[config.mk]
export PLATFORM = ihp-sg13g2
export DESIGN_NAME = input_buffer
export DESIGN_NICKNAME = d
export VERILOG_FILES = /design/src/rtl/input_buffer.sv
export SDC_FILE = /design/constraint.sdc
export NUM_CORES = 1
export LEC_CHECK = 0
export ABC_AREA = 1
export BUFFER_PORTS_ARGS = -buffer_cell sg13g2_buf_4
export CAP_MARGIN = 5
export CORE_UTILIZATION = 49
export DETAILED_ROUTE_END_ITERATION = 8
export GPL_TIMING_DRIVEN = 0
export PLACE_DENSITY = 0.7
export SETUP_SLACK_MARGIN = 0.1
export SLEW_MARGIN = 40
export SYNTH_ARGS = -nofsm -noshare
export SYNTH_HDL_FRONTEND = slang
export SYNTH_SLANG_ARGS = --single-unit
[constraint.sdc]
create_clock -name clock -period 1.2 [get_ports clock]
set_clock_uncertainty 0.2 [all_clocks]
set_input_delay 0.24 -clock clock [delete_from_list [all_inputs] [get_ports clock]]
set_output_delay 0.24 -clock clock [all_outputs]
set_load 0.005 [all_outputs]
[src/rtl/input_buffer.sv]
`default_nettype none
// +----------------------------------------------------------------------------+
// | input_buffer : per-port packet FIFO, first-word-fall-through head output.  |
// | Optional same-cycle bypass when empty: define INPUT_BUFFER_BYPASS_EN.      |
// | Revision: 1.0                                                              |
// +----------------------------------------------------------------------------+

package input_buffer_pkg;
  typedef struct packed {
    logic [3:0]  dest;
    logic [11:0] data;
  } pkt_t;
endpackage

module input_buffer
  import input_buffer_pkg::*;
#(
  parameter  int DEPTH = 4,
  localparam int CW    = $clog2(DEPTH) + 1
) (
  input  logic          clock,
  input  logic          reset_n,
  input  logic          put_inbound,
  input  pkt_t          payload_inbound,
  output logic          free_inbound,
  input  logic          read_from_ib,
  output logic          pkt_avail,
  output pkt_t          pkt_out,
  output logic [CW-1:0] count,
  output logic          overflow_err,
  output logic          underflow_err
);

  localparam int AW = $clog2(DEPTH);

  pkt_t          r_mem [DEPTH];
  logic [AW-1:0] r_wp;
  logic [AW-1:0] r_rp;
  logic [CW-1:0] r_count;
  logic          r_ovf;
  logic          r_unf;

  logic w_empty;
  logic w_free;
  logic w_avail;
  logic w_byp;
  logic w_byp_consume;
  logic w_wr;
  logic w_rd;
  pkt_t w_out;

  assign w_empty = (r_count == '0);
  assign w_free  = (r_count != CW'(DEPTH));

`ifdef INPUT_BUFFER_BYPASS_EN
  assign w_byp = w_empty & put_inbound;
`else
  assign w_byp = 1'b0;
`endif

  assign w_avail       = ~w_empty | w_byp;
  // A bypassed packet that is read in the same cycle never touches storage.
  assign w_byp_consume = w_byp & read_from_ib;
  assign w_wr          = put_inbound & w_free & ~w_byp_consume;
  assign w_rd          = read_from_ib & w_avail & ~w_byp_consume;

  always_comb begin
    w_out = '0;
    if (!w_empty)
      w_out = r_mem[r_rp];
    else if (w_byp)
      w_out = payload_inbound;
  end

  always_ff @(posedge clock) begin
    if (w_wr)
      r_mem[r_wp] <= payload_inbound;
  end

  always_ff @(posedge clock or negedge reset_n) begin
    if (!reset_n) begin
      r_wp    <= '0;
      r_rp    <= '0;
      r_count <= '0;
      r_ovf   <= 1'b0;
      r_unf   <= 1'b0;
    end else begin
      if (w_wr)
        r_wp <= r_wp + AW'(1);
      if (w_rd)
        r_rp <= r_rp + AW'(1);
      case ({w_wr, w_rd})
        2'b10:   r_count <= r_count + CW'(1);
        2'b01:   r_count <= r_count - CW'(1);
        default: r_count <= r_count;
      endcase
      if (put_inbound && !w_free)
        r_ovf <= 1'b1;
      if (read_from_ib && !w_avail)
        r_unf <= 1'b1;
    end
  end

  assign free_inbound  = w_free;
  assign pkt_avail     = w_avail;
  assign pkt_out       = w_out;
  assign count         = r_count;
  assign overflow_err  = r_ovf;
  assign underflow_err = r_unf;

endmodule
`default_nettype wire

Word-level counts from Yosys, hierarchy flattened:

Memories as Yosys holds them, arrays and structs flattened.
Index checks and enable logic that the tools add are counted.
W data, S select, Z words.

* output and inout port bits: 23
* memories kept: 1
* bits of input ports: 20
* register bits: 9
* memory bits (writable): 64
* logic and storage cells: 25

* mux-type cells: 4
* reductions and logical operators: 5
* add/subtract/negate cells: 4
* bitwise logic cells: 3
* eq/ne operators: 3

Memory list
* r_mem: depth 4, bits a word 16, rd ports 1, clocked after Yosys merged registers in 0, wr ports 1, RTL line 36 `pkt_t r_mem [DEPTH];`

Operators with widths (count)
* $mux W16: 1
* $pmux W3 S2: 1
* $add A2 B1 Y2 const B: 2
* $add A3 B1 Y3 const B: 1
* $logic_not A3 Y1: 1
* $ne A3 B3 Y1 const B: 1
* $sub A3 B1 Y3 const B: 1
* $and A1 B1 Y1: 2
* $eq A2 B1 Y1 const B: 1
* $eq A2 B2 Y1 const B: 1
* $logic_and A1 B1 Y1: 2
* $mux W1: 2
* $reduce_bool A2 Y1: 1
* $logic_not A1 Y1: 1
* $not A1 Y1: 1

Logic depth before layout (Yosys ltp):

Gate-level depths: netlist of the first run.

* depth in word-level cells: 5
* depth in mapped cells: 7
* depth with buffers taken out: 7

Worst setup path after synthesis of the first run:

No wires, ideal clock.

* kind: register to output
* start point: register r_rp[0]
* end point: output port pkt_out[10] (netlist name)
* stages on the path, launching flop included: 7
* path buffers: 3
* required time: 0.760 ns
* arrival: 0.674 ns
* slack: 0.086 ns
* cells stage by stage: dfrbpq_1 -> buf_2 -> inv_2 -> buf_4 -> buf_2 -> o21ai_1 -> a21oi_1

RTL lines
* start: declaration: RTL line 38 `logic [AW-1:0] r_rp;`
* start signal: assignment: RTL line 91 `r_rp <= r_rp + AW'(1);`
* end: declaration: RTL line 28 `output pkt_t pkt_out,`

==> metrics.md, run 1 <==
| Metric | Value |
|---|---|
| Failing checks | `fanout limit, setup timing` |
| CP Depth | `10` |
| RSZ-0062 raised after global routing | `yes` |
| Die width | `151 microns` |
| Period utilization | `1.47` |
| TritonCTS Buffers | `17` |
| Clk sink count | `73` |
| Die Ht | `151 microns` |
| CP dominant cell by count | `buf_16` |
| DPL Wire Length | `10.3 mm` |
| Share of the synthesized area in the top cell type | `0.546` |
| Die Area | `22,700 sq um` |
| CP Launch Type | `flip-flop` |
| Max-fanout violation count | `1` |
| Core Region | `13,100 sq um` |
| Largest net degree at the start of global routing | `17` |
| Fin nets | `626` |
| CP Cell Sequence | `buf_2 > buf_8 > inv_8 > buf_8 > buf_16 > buf_16 > buf_16 > o21ai_1 > a21oi_1 > buf_4` |
| Tmin final | `1.77 ns` |
| Static Leakage | `0.303 uW` |
| Crit-path slowest cell | `dfrbpq_1` |
| CP arrival | `1.33 ns` |
| Remaining Overflow, GRT | `0` |
| Vias in the first global route | `3,475` |
| First-pass GRT wire length | `24.1 mm` |
| Mapped Area | `6560 sq um` |
| Crit path max fanout | `8` |
| Crit path kind | `flip-flop to primary output` |
| Psw | `3500 uW` |
| CTS tree | `done` |
| DRT iter0 DRCs | `247` |
| CTS Buffer Depth | `2` |
| Worst setup margin | `-0.566 ns` |
| Seq/Total Area, Yosys | `0.546` |
| Post-route DRC | `0` |
| Initial cell density of the core | `0.502` |
| H-tree levels | `4` |
| Sw frac | `0.283` |
| Placed Area | `7810 sq um` |
| R2R Path End | `r_mem[3][6]` |
| Flop and latch count out of synthesis | `73` |
| Worst-skew pair later-pin latency | `0.34 ns` |
| Status | `finished with violations` |
| Clock root buffer | `buf_4` |
| Slew margin rel. | `0.901` |
| Initial antenna violation count | `0` |
| CP peak stage delay | `0.18 ns` |
| # setup viols final | `86` |
| DR vias/cell | `5.65` |
| Leading area contributor after synthesis | `dfrbpq_1` |
| Hold Path Class | `flip-flop to flip-flop` |
| Clock Pin Slew Worst Setup and Hold Paths | `0.03 ns` |
| CP endpoint kind | `primary output` |
| Worst reg2reg startpoint | `count[0]` |
| Final Hold Viols | `0` |
| Highest Clock Rate | `566 MHz` |
| Crit path launch | `r_rp[0]` |
| Worst path required time | `0.76 ns` |
| Antenna diodes | `0` |
| Total track usage | `0.0979` |
| Row cnt | `30` |
| Syn_area_per_cell | `16.3 sq um` |
| CP top delay family | `buffers and inverters` |
| Pint | `8870 uW` |
| Seq pwr share | `0.426` |
| Maximum VDD drop | `14,400 uV` |
| Mapped Cells | `402` |
| Drt pass-1 iters | `4` |
| Filler Cell Count | `512` |
| Post-Layout Inst Area | `9900 sq um` |
| Routed WL | `15.7 mm` |
| Share of cells above drive strength 1 | `0.316` |
| Wirelength per Cell | `25.7 microns` |
| Clock share of power | `0.139` |
| Reg2Reg Depth | `10` |
| Layout Area Growth over Synthesis | `51.1%` |
| Gpl congestion | `0.471` |
| Synth Warn # | `1` |
| DRT antenna net count | `0` |
| FF-to-FF setup slack | `-0.20 ns` |
| P per Cell Area | `1250 nW/um^2` |
| Worst-Margin Slew | `0.247 ns` |
| Slew Limit Fails | `0` |
| Tapcells | `0` |
| Combinational Power Share | `0.435` |
| Number of port buffers | `42` |
| Worst Path Buf+Inv | `8` |
| IO Count | `43` |
| Hold slack | `0.0852 ns` |
| # Max-Cap Violations | `0` |
| Synth unique cells | `22` |
| Via count | `3,452` |
| Synth area leaders | `dfrbpq_1 (55%), o21ai_1 (11%), nand2_1 (6.6%)` |
| CP Capture Point | `pkt_out[3]` |
==> layer usage <==
metal | global-route usage | share of wire | wire (microns) | vias to the layer above
Metal4 | 0.00754 | 0.072 | 1130 | 3
Metal1 | - | - | - | 1726
Metal3 | 0.144 | 0.41 | 6390 | 148
Metal5 | 0 | 0.0011 | 17 | -
Metal2 | 0.254 | 0.52 | 8170 | 1575
==> area by class of cell <==
class | instances | area [sq um] | area share
buffer | 27 | 486 | 0.0491
clock buffer | 17 | 392 | 0.0396
clock inverter | 7 | 38.1 | 0.00385
inverter | 41 | 240 | 0.0242
multi-input combinational | 260 | 2490 | 0.251
sequential | 73 | 3580 | 0.362
tie | 64 | 464 | 0.0469
timing repair buffer | 122 | 2220 | 0.224
==> power groups by stage <==
stage / combinational [uW] / sequential, uW / clock, uW
after global placement: 3490 / 5200 / 0
after CTS: 5080 / 5210 / 1730
after global routing: 5790 / 5340 / 1850
after detailed placement: 3710 / 5220 / 0
final: 5380 / 5270 / 1720
after floorplan: 2170 / 5130 / 0
==> metrics by stage <==
| stage | worst slack [ns] | power, uW | std cells | TNS (ns) | utilization |
|---|---|---|---|---|---|
| after floorplan | 0.103 | 7290 | 465 | 0 | - |
| after CTS | -0.530 | 12000 | 609 | -15.02 | 0.747 |
| after global placement | -0.279 | 8690 | 507 | -4.56 | 0.584 |
| final | -0.566 | 12400 | 611 | -17.52 | 0.758 |
| after global routing | -0.627 | 13000 | 611 | -24.32 | 0.758 |
| after detailed placement | -0.726 | 8930 | 532 | -25.74 | 0.598 |
==> sequential cells by signal, summed over array words and instances (netlist names) <==
name	cells
underflow_err	1
overflow_err	1
r_mem	64
r_wp	2
r_rp	2
count	3
==> worst min-delay path, delay by kind of cell (launching register included) <==
family             cells  cell delay (ns)
and+or+nand+nor        1             0.04
AOI/OAI and AO/OA      1             0.03
DFF                    1             0.18
==> Yosys cell counts <==
library cell,instances
o21ai_1,82
dfrbpq_1,73
nand2_1,60
inv_1,40
a21oi_1,36
nand2b_1,32
nand3_1,22
nand2_2,16
buf_8,12
buf_1,8
buf_4,5
xnor2_1,3
buf_2,2
nor2_1,2
nor2b_1,2
a21o_1,1
a21oi_2,1
inv_2,1
nor2_2,1
nor3_2,1
tiehi,1
xor2_1,1
==> cells by family after synthesis <==
kind of cell / after synthesis / share of synthesized area
compound gates: 120 / 0.167
xor+xnor: 4 / 0.00886
buf+inv: 68 / 0.100
flops: 73 / 0.546
other cells: 1 / 0.00111
simple gates: 136 / 0.177
==> cells in the final DEF, fill, tap and decap left out <==
cell type and instances:
inv_1 45, xnor2_1 3, o21ai_1 82, nor2_2 2, inv_8 1, nand2b_1 32, buf_2 16, inv_2 2
dlygate4sd3_1 19, buf_4 48, nor2_1 1, a21oi_1 24, nand2_2 44, dfrbpq_2 4, nand2_1 32, dfrbpq_1 69
nor3_2 1, a21o_1 1, buf_16 15, buf_8 47, tiehi 64, nand3_1 22, xor2_1 1, a21oi_2 13
buf_1 21, nor2b_1 2
==> how the worst min path moves through the flow <==
stage	start	end	cells past startpoint
2_1_floorplan	r_mem[1][0]	r_mem[1][0]	2
3_3_place_gp	r_mem[1][3]	r_mem[1][3]	2
3_5_place_dp	overflow_err	overflow_err	2
4_1_cts	overflow_err	overflow_err	2
5_1_grt	r_mem[0][5]	r_mem[0][5]	2
6_report	r_mem[0][6]	r_mem[0][6]	2
==> timing repair <==
| action | 4_1_cts | 5_1_grt |
|---|---|---|
| setup buffers | 34 | 2 |
| endpoints found under the setup margin | 90 | 93 |
| resized for setup | 127 | 31 |
| pin swaps | 14 | 16 |
| hold buffers | 19 | 0 |
| hold endpoints to repair | 72 | 0 |
No activity file was read; power rests on OpenSTA's default activity.
==> inputs of run 2 (changes only) <==
Settings changed: ABC_AREA 1 to not set, PLACE_DENSITY 0.7 to 0.71.
==> metrics.md, run 2 <==
| Metric | Value |
|---|---|
| Leading area contributor after synthesis | `dfrbpq_1 (unchanged)` |
| Placed Area | `7430 sq um (was 7810 sq um)` |
| Tapcells | `0 (unchanged)` |
| Die Ht | `147 microns (was 151 microns)` |
| Mapped Area | `6170 sq um (was 6560 sq um)` |
| Worst-Margin Slew | `0.248 ns (was 0.247 ns)` |
| Number of port buffers | `41 (was 42)` |
| Final Hold Viols | `0 (unchanged)` |
| Seq/Total Area, Yosys | `0.580 (was 0.546)` |
| Worst-skew pair later-pin latency | `0.33 ns (was 0.34 ns)` |
| Max-fanout violation count | `1 (unchanged)` |
| CTS Buffer Depth | `2 (unchanged)` |
| Top_reg_cell synth | `dfrbpq_1 (unchanged)` |
| Clk sink count | `73 (unchanged)` |
| Row cnt | `29 (was 30)` |
| CTS tree | `done (unchanged)` |
| Vias in the first global route | `2,567 (was 3,475)` |
| Antenna diodes | `0 (unchanged)` |
| Sw frac | `0.213 (was 0.283)` |
| DR vias/cell | `5.43 (was 5.65)` |
| Maximum VDD drop | `14,200 uV (was 14,400 uV)` |
| Mux contribution to synthesized area | `0.292 (was 0)` |
| Synth area leaders | `dfrbpq_1 (58%), mux2_1 (17%), mux4_1 (9.9%) (was dfrbpq_1 (55%), o21ai_1 (11%), nand2_1 (6.6%))` |
| Clock root buffer | `buf_4 (unchanged)` |
| Synth Warn # | `1 (unchanged)` |
| Biggest register | `r_mem (unchanged)` |
| # setup viols final | `86 (unchanged)` |
| Die Area | `21,700 sq um (was 22,700 sq um)` |
| Pint | `10,100 uW (was 8870 uW)` |
| Area of the multi-input gates | `2390 sq um (was 2490 sq um)` |
| RSZ-0062 raised after global routing | `yes (unchanged)` |
| CP endpoint kind | `flip-flop (was primary output)` |
| Die width | `147 microns (was 151 microns)` |
| Drt pass-1 iters | `4 (unchanged)` |
| Compound-Gate Fraction of Synth Area | `0.0174 (was 0.167)` |
| Slew margin rel. | `0.901 (about the same)` |
| Crit-path slowest cell | `dfrbpq_2 (was dfrbpq_1)` |
| XOR/XNOR share of the synthesized area | `0.00706 (was 0.00886)` |
| Post-Layout Inst Area | `9510 sq um (was 9900 sq um)` |
| Highest Clock Rate | `543 MHz (was 566 MHz)` |
| DRT antenna net count | `0 (unchanged)` |
| FF+latch area | `3590 sq um (was 3580 sq um)` |
| DR WL Metal3 | `4.86 mm (was 6.39 mm)` |
| Synth unique cells | `26 (was 22)` |
| Via count | `2,360 (was 3,452)` |
| P per Cell Area | `1340 nW/um^2 (was 1250 nW/um^2)` |
| Fin nets | `450 (was 626)` |
| Total track usage | `0.0765 (was 0.0979)` |
| DRT iter0 DRCs | `123 (was 247)` |
| Simple-gate portion of the synthesized area | `0.0627 (was 0.177)` |
| Layout Area Growth over Synthesis | `54.2% (was 51.1%)` |
| Remaining Overflow, GRT | `0 (unchanged)` |
| Initial cell density of the core | `0.503 (was 0.502)` |
| Share of cells above drive strength 1 | `0.331 (was 0.316)` |
| TritonCTS Buffers | `17 (unchanged)` |
| Metal4 WL post-DR | `444 microns (was 1.13 mm)` |
| Initial antenna violation count | `0 (unchanged)` |
| DRT Metal2 WL | `6.54 mm (was 8.17 mm)` |
| Wirelength per Cell | `27.2 microns (was 25.7 microns)` |
| CP top delay family | `buffers and inverters (unchanged)` |
| CP Launch Type | `flip-flop (unchanged)` |
| Crit path max fanout | `4 (was 8)` |
| Clock share of power | `0.131 (was 0.139)` |
| Psw | `2720 uW (was 3500 uW)` |
| Largest net degree at the start of global routing | `17 (unchanged)` |
| Most common cell in the netlist | `dfrbpq_1 (was o21ai_1)` |
| Worst setup margin | `-0.641 ns (was -0.566 ns)` |
| Slew Limit Fails | `0 (unchanged)` |
| Syn_area_per_cell | `27.3 sq um (was 16.3 sq um)` |
| Core Region | `12,300 sq um (was 13,100 sq um)` |
| CP peak stage delay | `0.19 ns (was 0.18 ns)` |
| Gpl congestion | `0.471 (about the same)` |
| Post-route DRC | `0 (unchanged)` |
| Tmin final | `1.84 ns (was 1.77 ns)` |
| Max reg flops | `64 (unchanged)` |
| Worst path required time | `1.21 ns (was 0.76 ns)` |
| IO Count | `43 (unchanged)` |
| Combinational Power Share | `0.447 (was 0.435)` |
| Most common cell after layout, fill and taps aside | `dfrbpq_1 (was o21ai_1)` |
| Clock Pin Slew Worst Setup and Hold Paths | `0.03 ns (about the same)` |
| Placement Setup Slack | `-0.906 ns (was -0.726 ns)` |
| Period utilization | `1.53 (was 1.47)` |
| First-pass GRT wire length | `18.1 mm (was 24.1 mm)` |
| Static Leakage | `0.284 uW (was 0.303 uW)` |
| Most frequent cells in the layout | `dfrbpq_1 (67), tiehi (64), mux2_1 (58) (was o21ai_1 (82), dfrbpq_1 (69), tiehi (64))` |
| # Max-Cap Violations | `0 (unchanged)` |
| CP Cell Sequence | `buf_8 > buf_16 > nor3_2 > buf_1 > buf_1 > buf_1 > buf_2 > buf_8 > buf_8 > buf_8 > buf_8 > buf_8 > buf_2 > buf_2 > buf_2 > buf_2 > buf_2 > a21o_1 (was buf_2 > buf_8 > inv_8 > buf_8 > buf_16 > buf_16 > buf_16 > o21ai_1 > a21oi_1 > buf_4)` |
| Synth top cells by count | `dfrbpq_1 (73), mux2_1 (58), nor2b_1 (20) (was o21ai_1 (82), dfrbpq_1 (73), nand2_1 (60))` |
| Seq pwr share | `0.422 (was 0.426)` |
| Crit path kind | `flip-flop to flip-flop (was flip-flop to primary output)` |
| Share of the synthesized area in the top cell type | `0.580 (was 0.546)` |
| Status | `finished with violations (unchanged)` |
| DPL Wire Length | `7.33 mm (was 10.3 mm)` |
| Flop and latch count out of synthesis | `73 (unchanged)` |
| H-tree levels | `4 (unchanged)` |
| Mapped Cells | `226 (was 402)` |
| CP arrival | `1.85 ns (was 1.33 ns)` |
| Filler Cell Count | `435 (was 512)` |
| Main combinational cell family by area after synthesis | `multiplexers (was simple AND/OR/NAND/NOR gates)` |
| Routed WL | `11.8 mm (was 15.7 mm)` |
| Failing checks | `fanout limit, setup timing (unchanged)` |
| Hold Path Class | `input port to flip-flop (was flip-flop to flip-flop)` |
| Worst Path Buf+Inv | `16 (was 8)` |
-- run 2: changes by cell type after synthesis, moves of 18 or more --
cell and change:
nand2b_1 -29, mux2_1 +58, nand3_1 -19, a21oi_1 -33
o21ai_1 -79, nand2_1 -56, nor2b_1 +18, inv_1 -37
-- run 2: final cells by class --
class | instances | share of cell area
clock inverters | 7 | 0.00401
multi-input cells | 134 | 0.251
tie cells | 64 | 0.0489
inverters | 3 | 0.00439
clock buffers | 17 | 0.0412
plain buffers | 15 | 0.0424
flip-flops and latches | 73 | 0.377
repair buffers | 122 | 0.231
-- run 2: tightest hold or removal path, delay by kind of cell --
kind / cells / cell delay, ns
xor+xnor: 1 / 0.06
buf+inv: 2 / 0.20
simple gates: 1 / 0.05
-- run 2: power by group through the flow --
stage                     registers, uW  logic, uW  clock network (uW)
after floorplan                    5260       2610                   0
after global placement             5390       3720                   0
after detailed placement           5420       3860                   0
after CTS                          5380       5140                1710
after global routing               5490       6040                1830
final                              5390       5700                1680
-- run 2: through the flow --
step	setup TNS [ns]	power, uW	cells	hold WS, ns	utilization
6_report	-41.86	12800	435	0.0522	0.775
5_1_grt	-47.31	13400	435	0.0314	0.775
4_1_cts	-19.49	12200	422	0.0346	0.746
3_5_place_dp	-44.44	9280	344	0.0792	0.606
3_3_place_gp	-16.78	9110	330	0.0743	0.598
2_1_floorplan	-4.08	7870	289	0.0700	-
-- run 2: cells by family (layout without fill, tap and decap cells) --
| kind of cell | count (synthesis) | in the layout |
|---|---|---|
| flops | 73 | 73 |
| buf+inv | 18 | 164 |
| simple gates | 40 | 40 |
| compound gates | 10 | 10 |
| mux | 81 | 81 |
| xor+xnor | 3 | 3 |
| other cells | 1 | 64 |
-- run 2: final timing paths --
path                              from       endpoint  slack (ns)  cells after the start
max                           count[0]  underflow_err       -0.64                     18
min                        put_inbound        r_wp[0]        0.05                      4
max reg2reg                   count[0]  underflow_err       -0.64                     18
min reg2reg                    r_wp[0]        r_wp[0]        0.11                      1
max in group asynchronous      reset_n        r_rp[1]        0.22                      3
min in group asynchronous      reset_n       count[2]        0.27                      2
-- run 2: repair_timing --
item | in CTS | in global routing
hold buffers | 19 | 0
endpoints found under the setup margin | 87 | 94
pin swaps | 6 | 5
setup buffers | 35 | 13
gates resized for setup | 83 | 37
endpoints found under the hold margin | 68 | 0
-- run 2: per-layer routing --
metal,vias to the layer above,global-route usage,part of all wire
Metal4,0,0,0.037
Metal2,1051,0.199,0.55
Metal3,57,0.117,0.41
Metal1,1252,-,-
Metal5,-,0,0
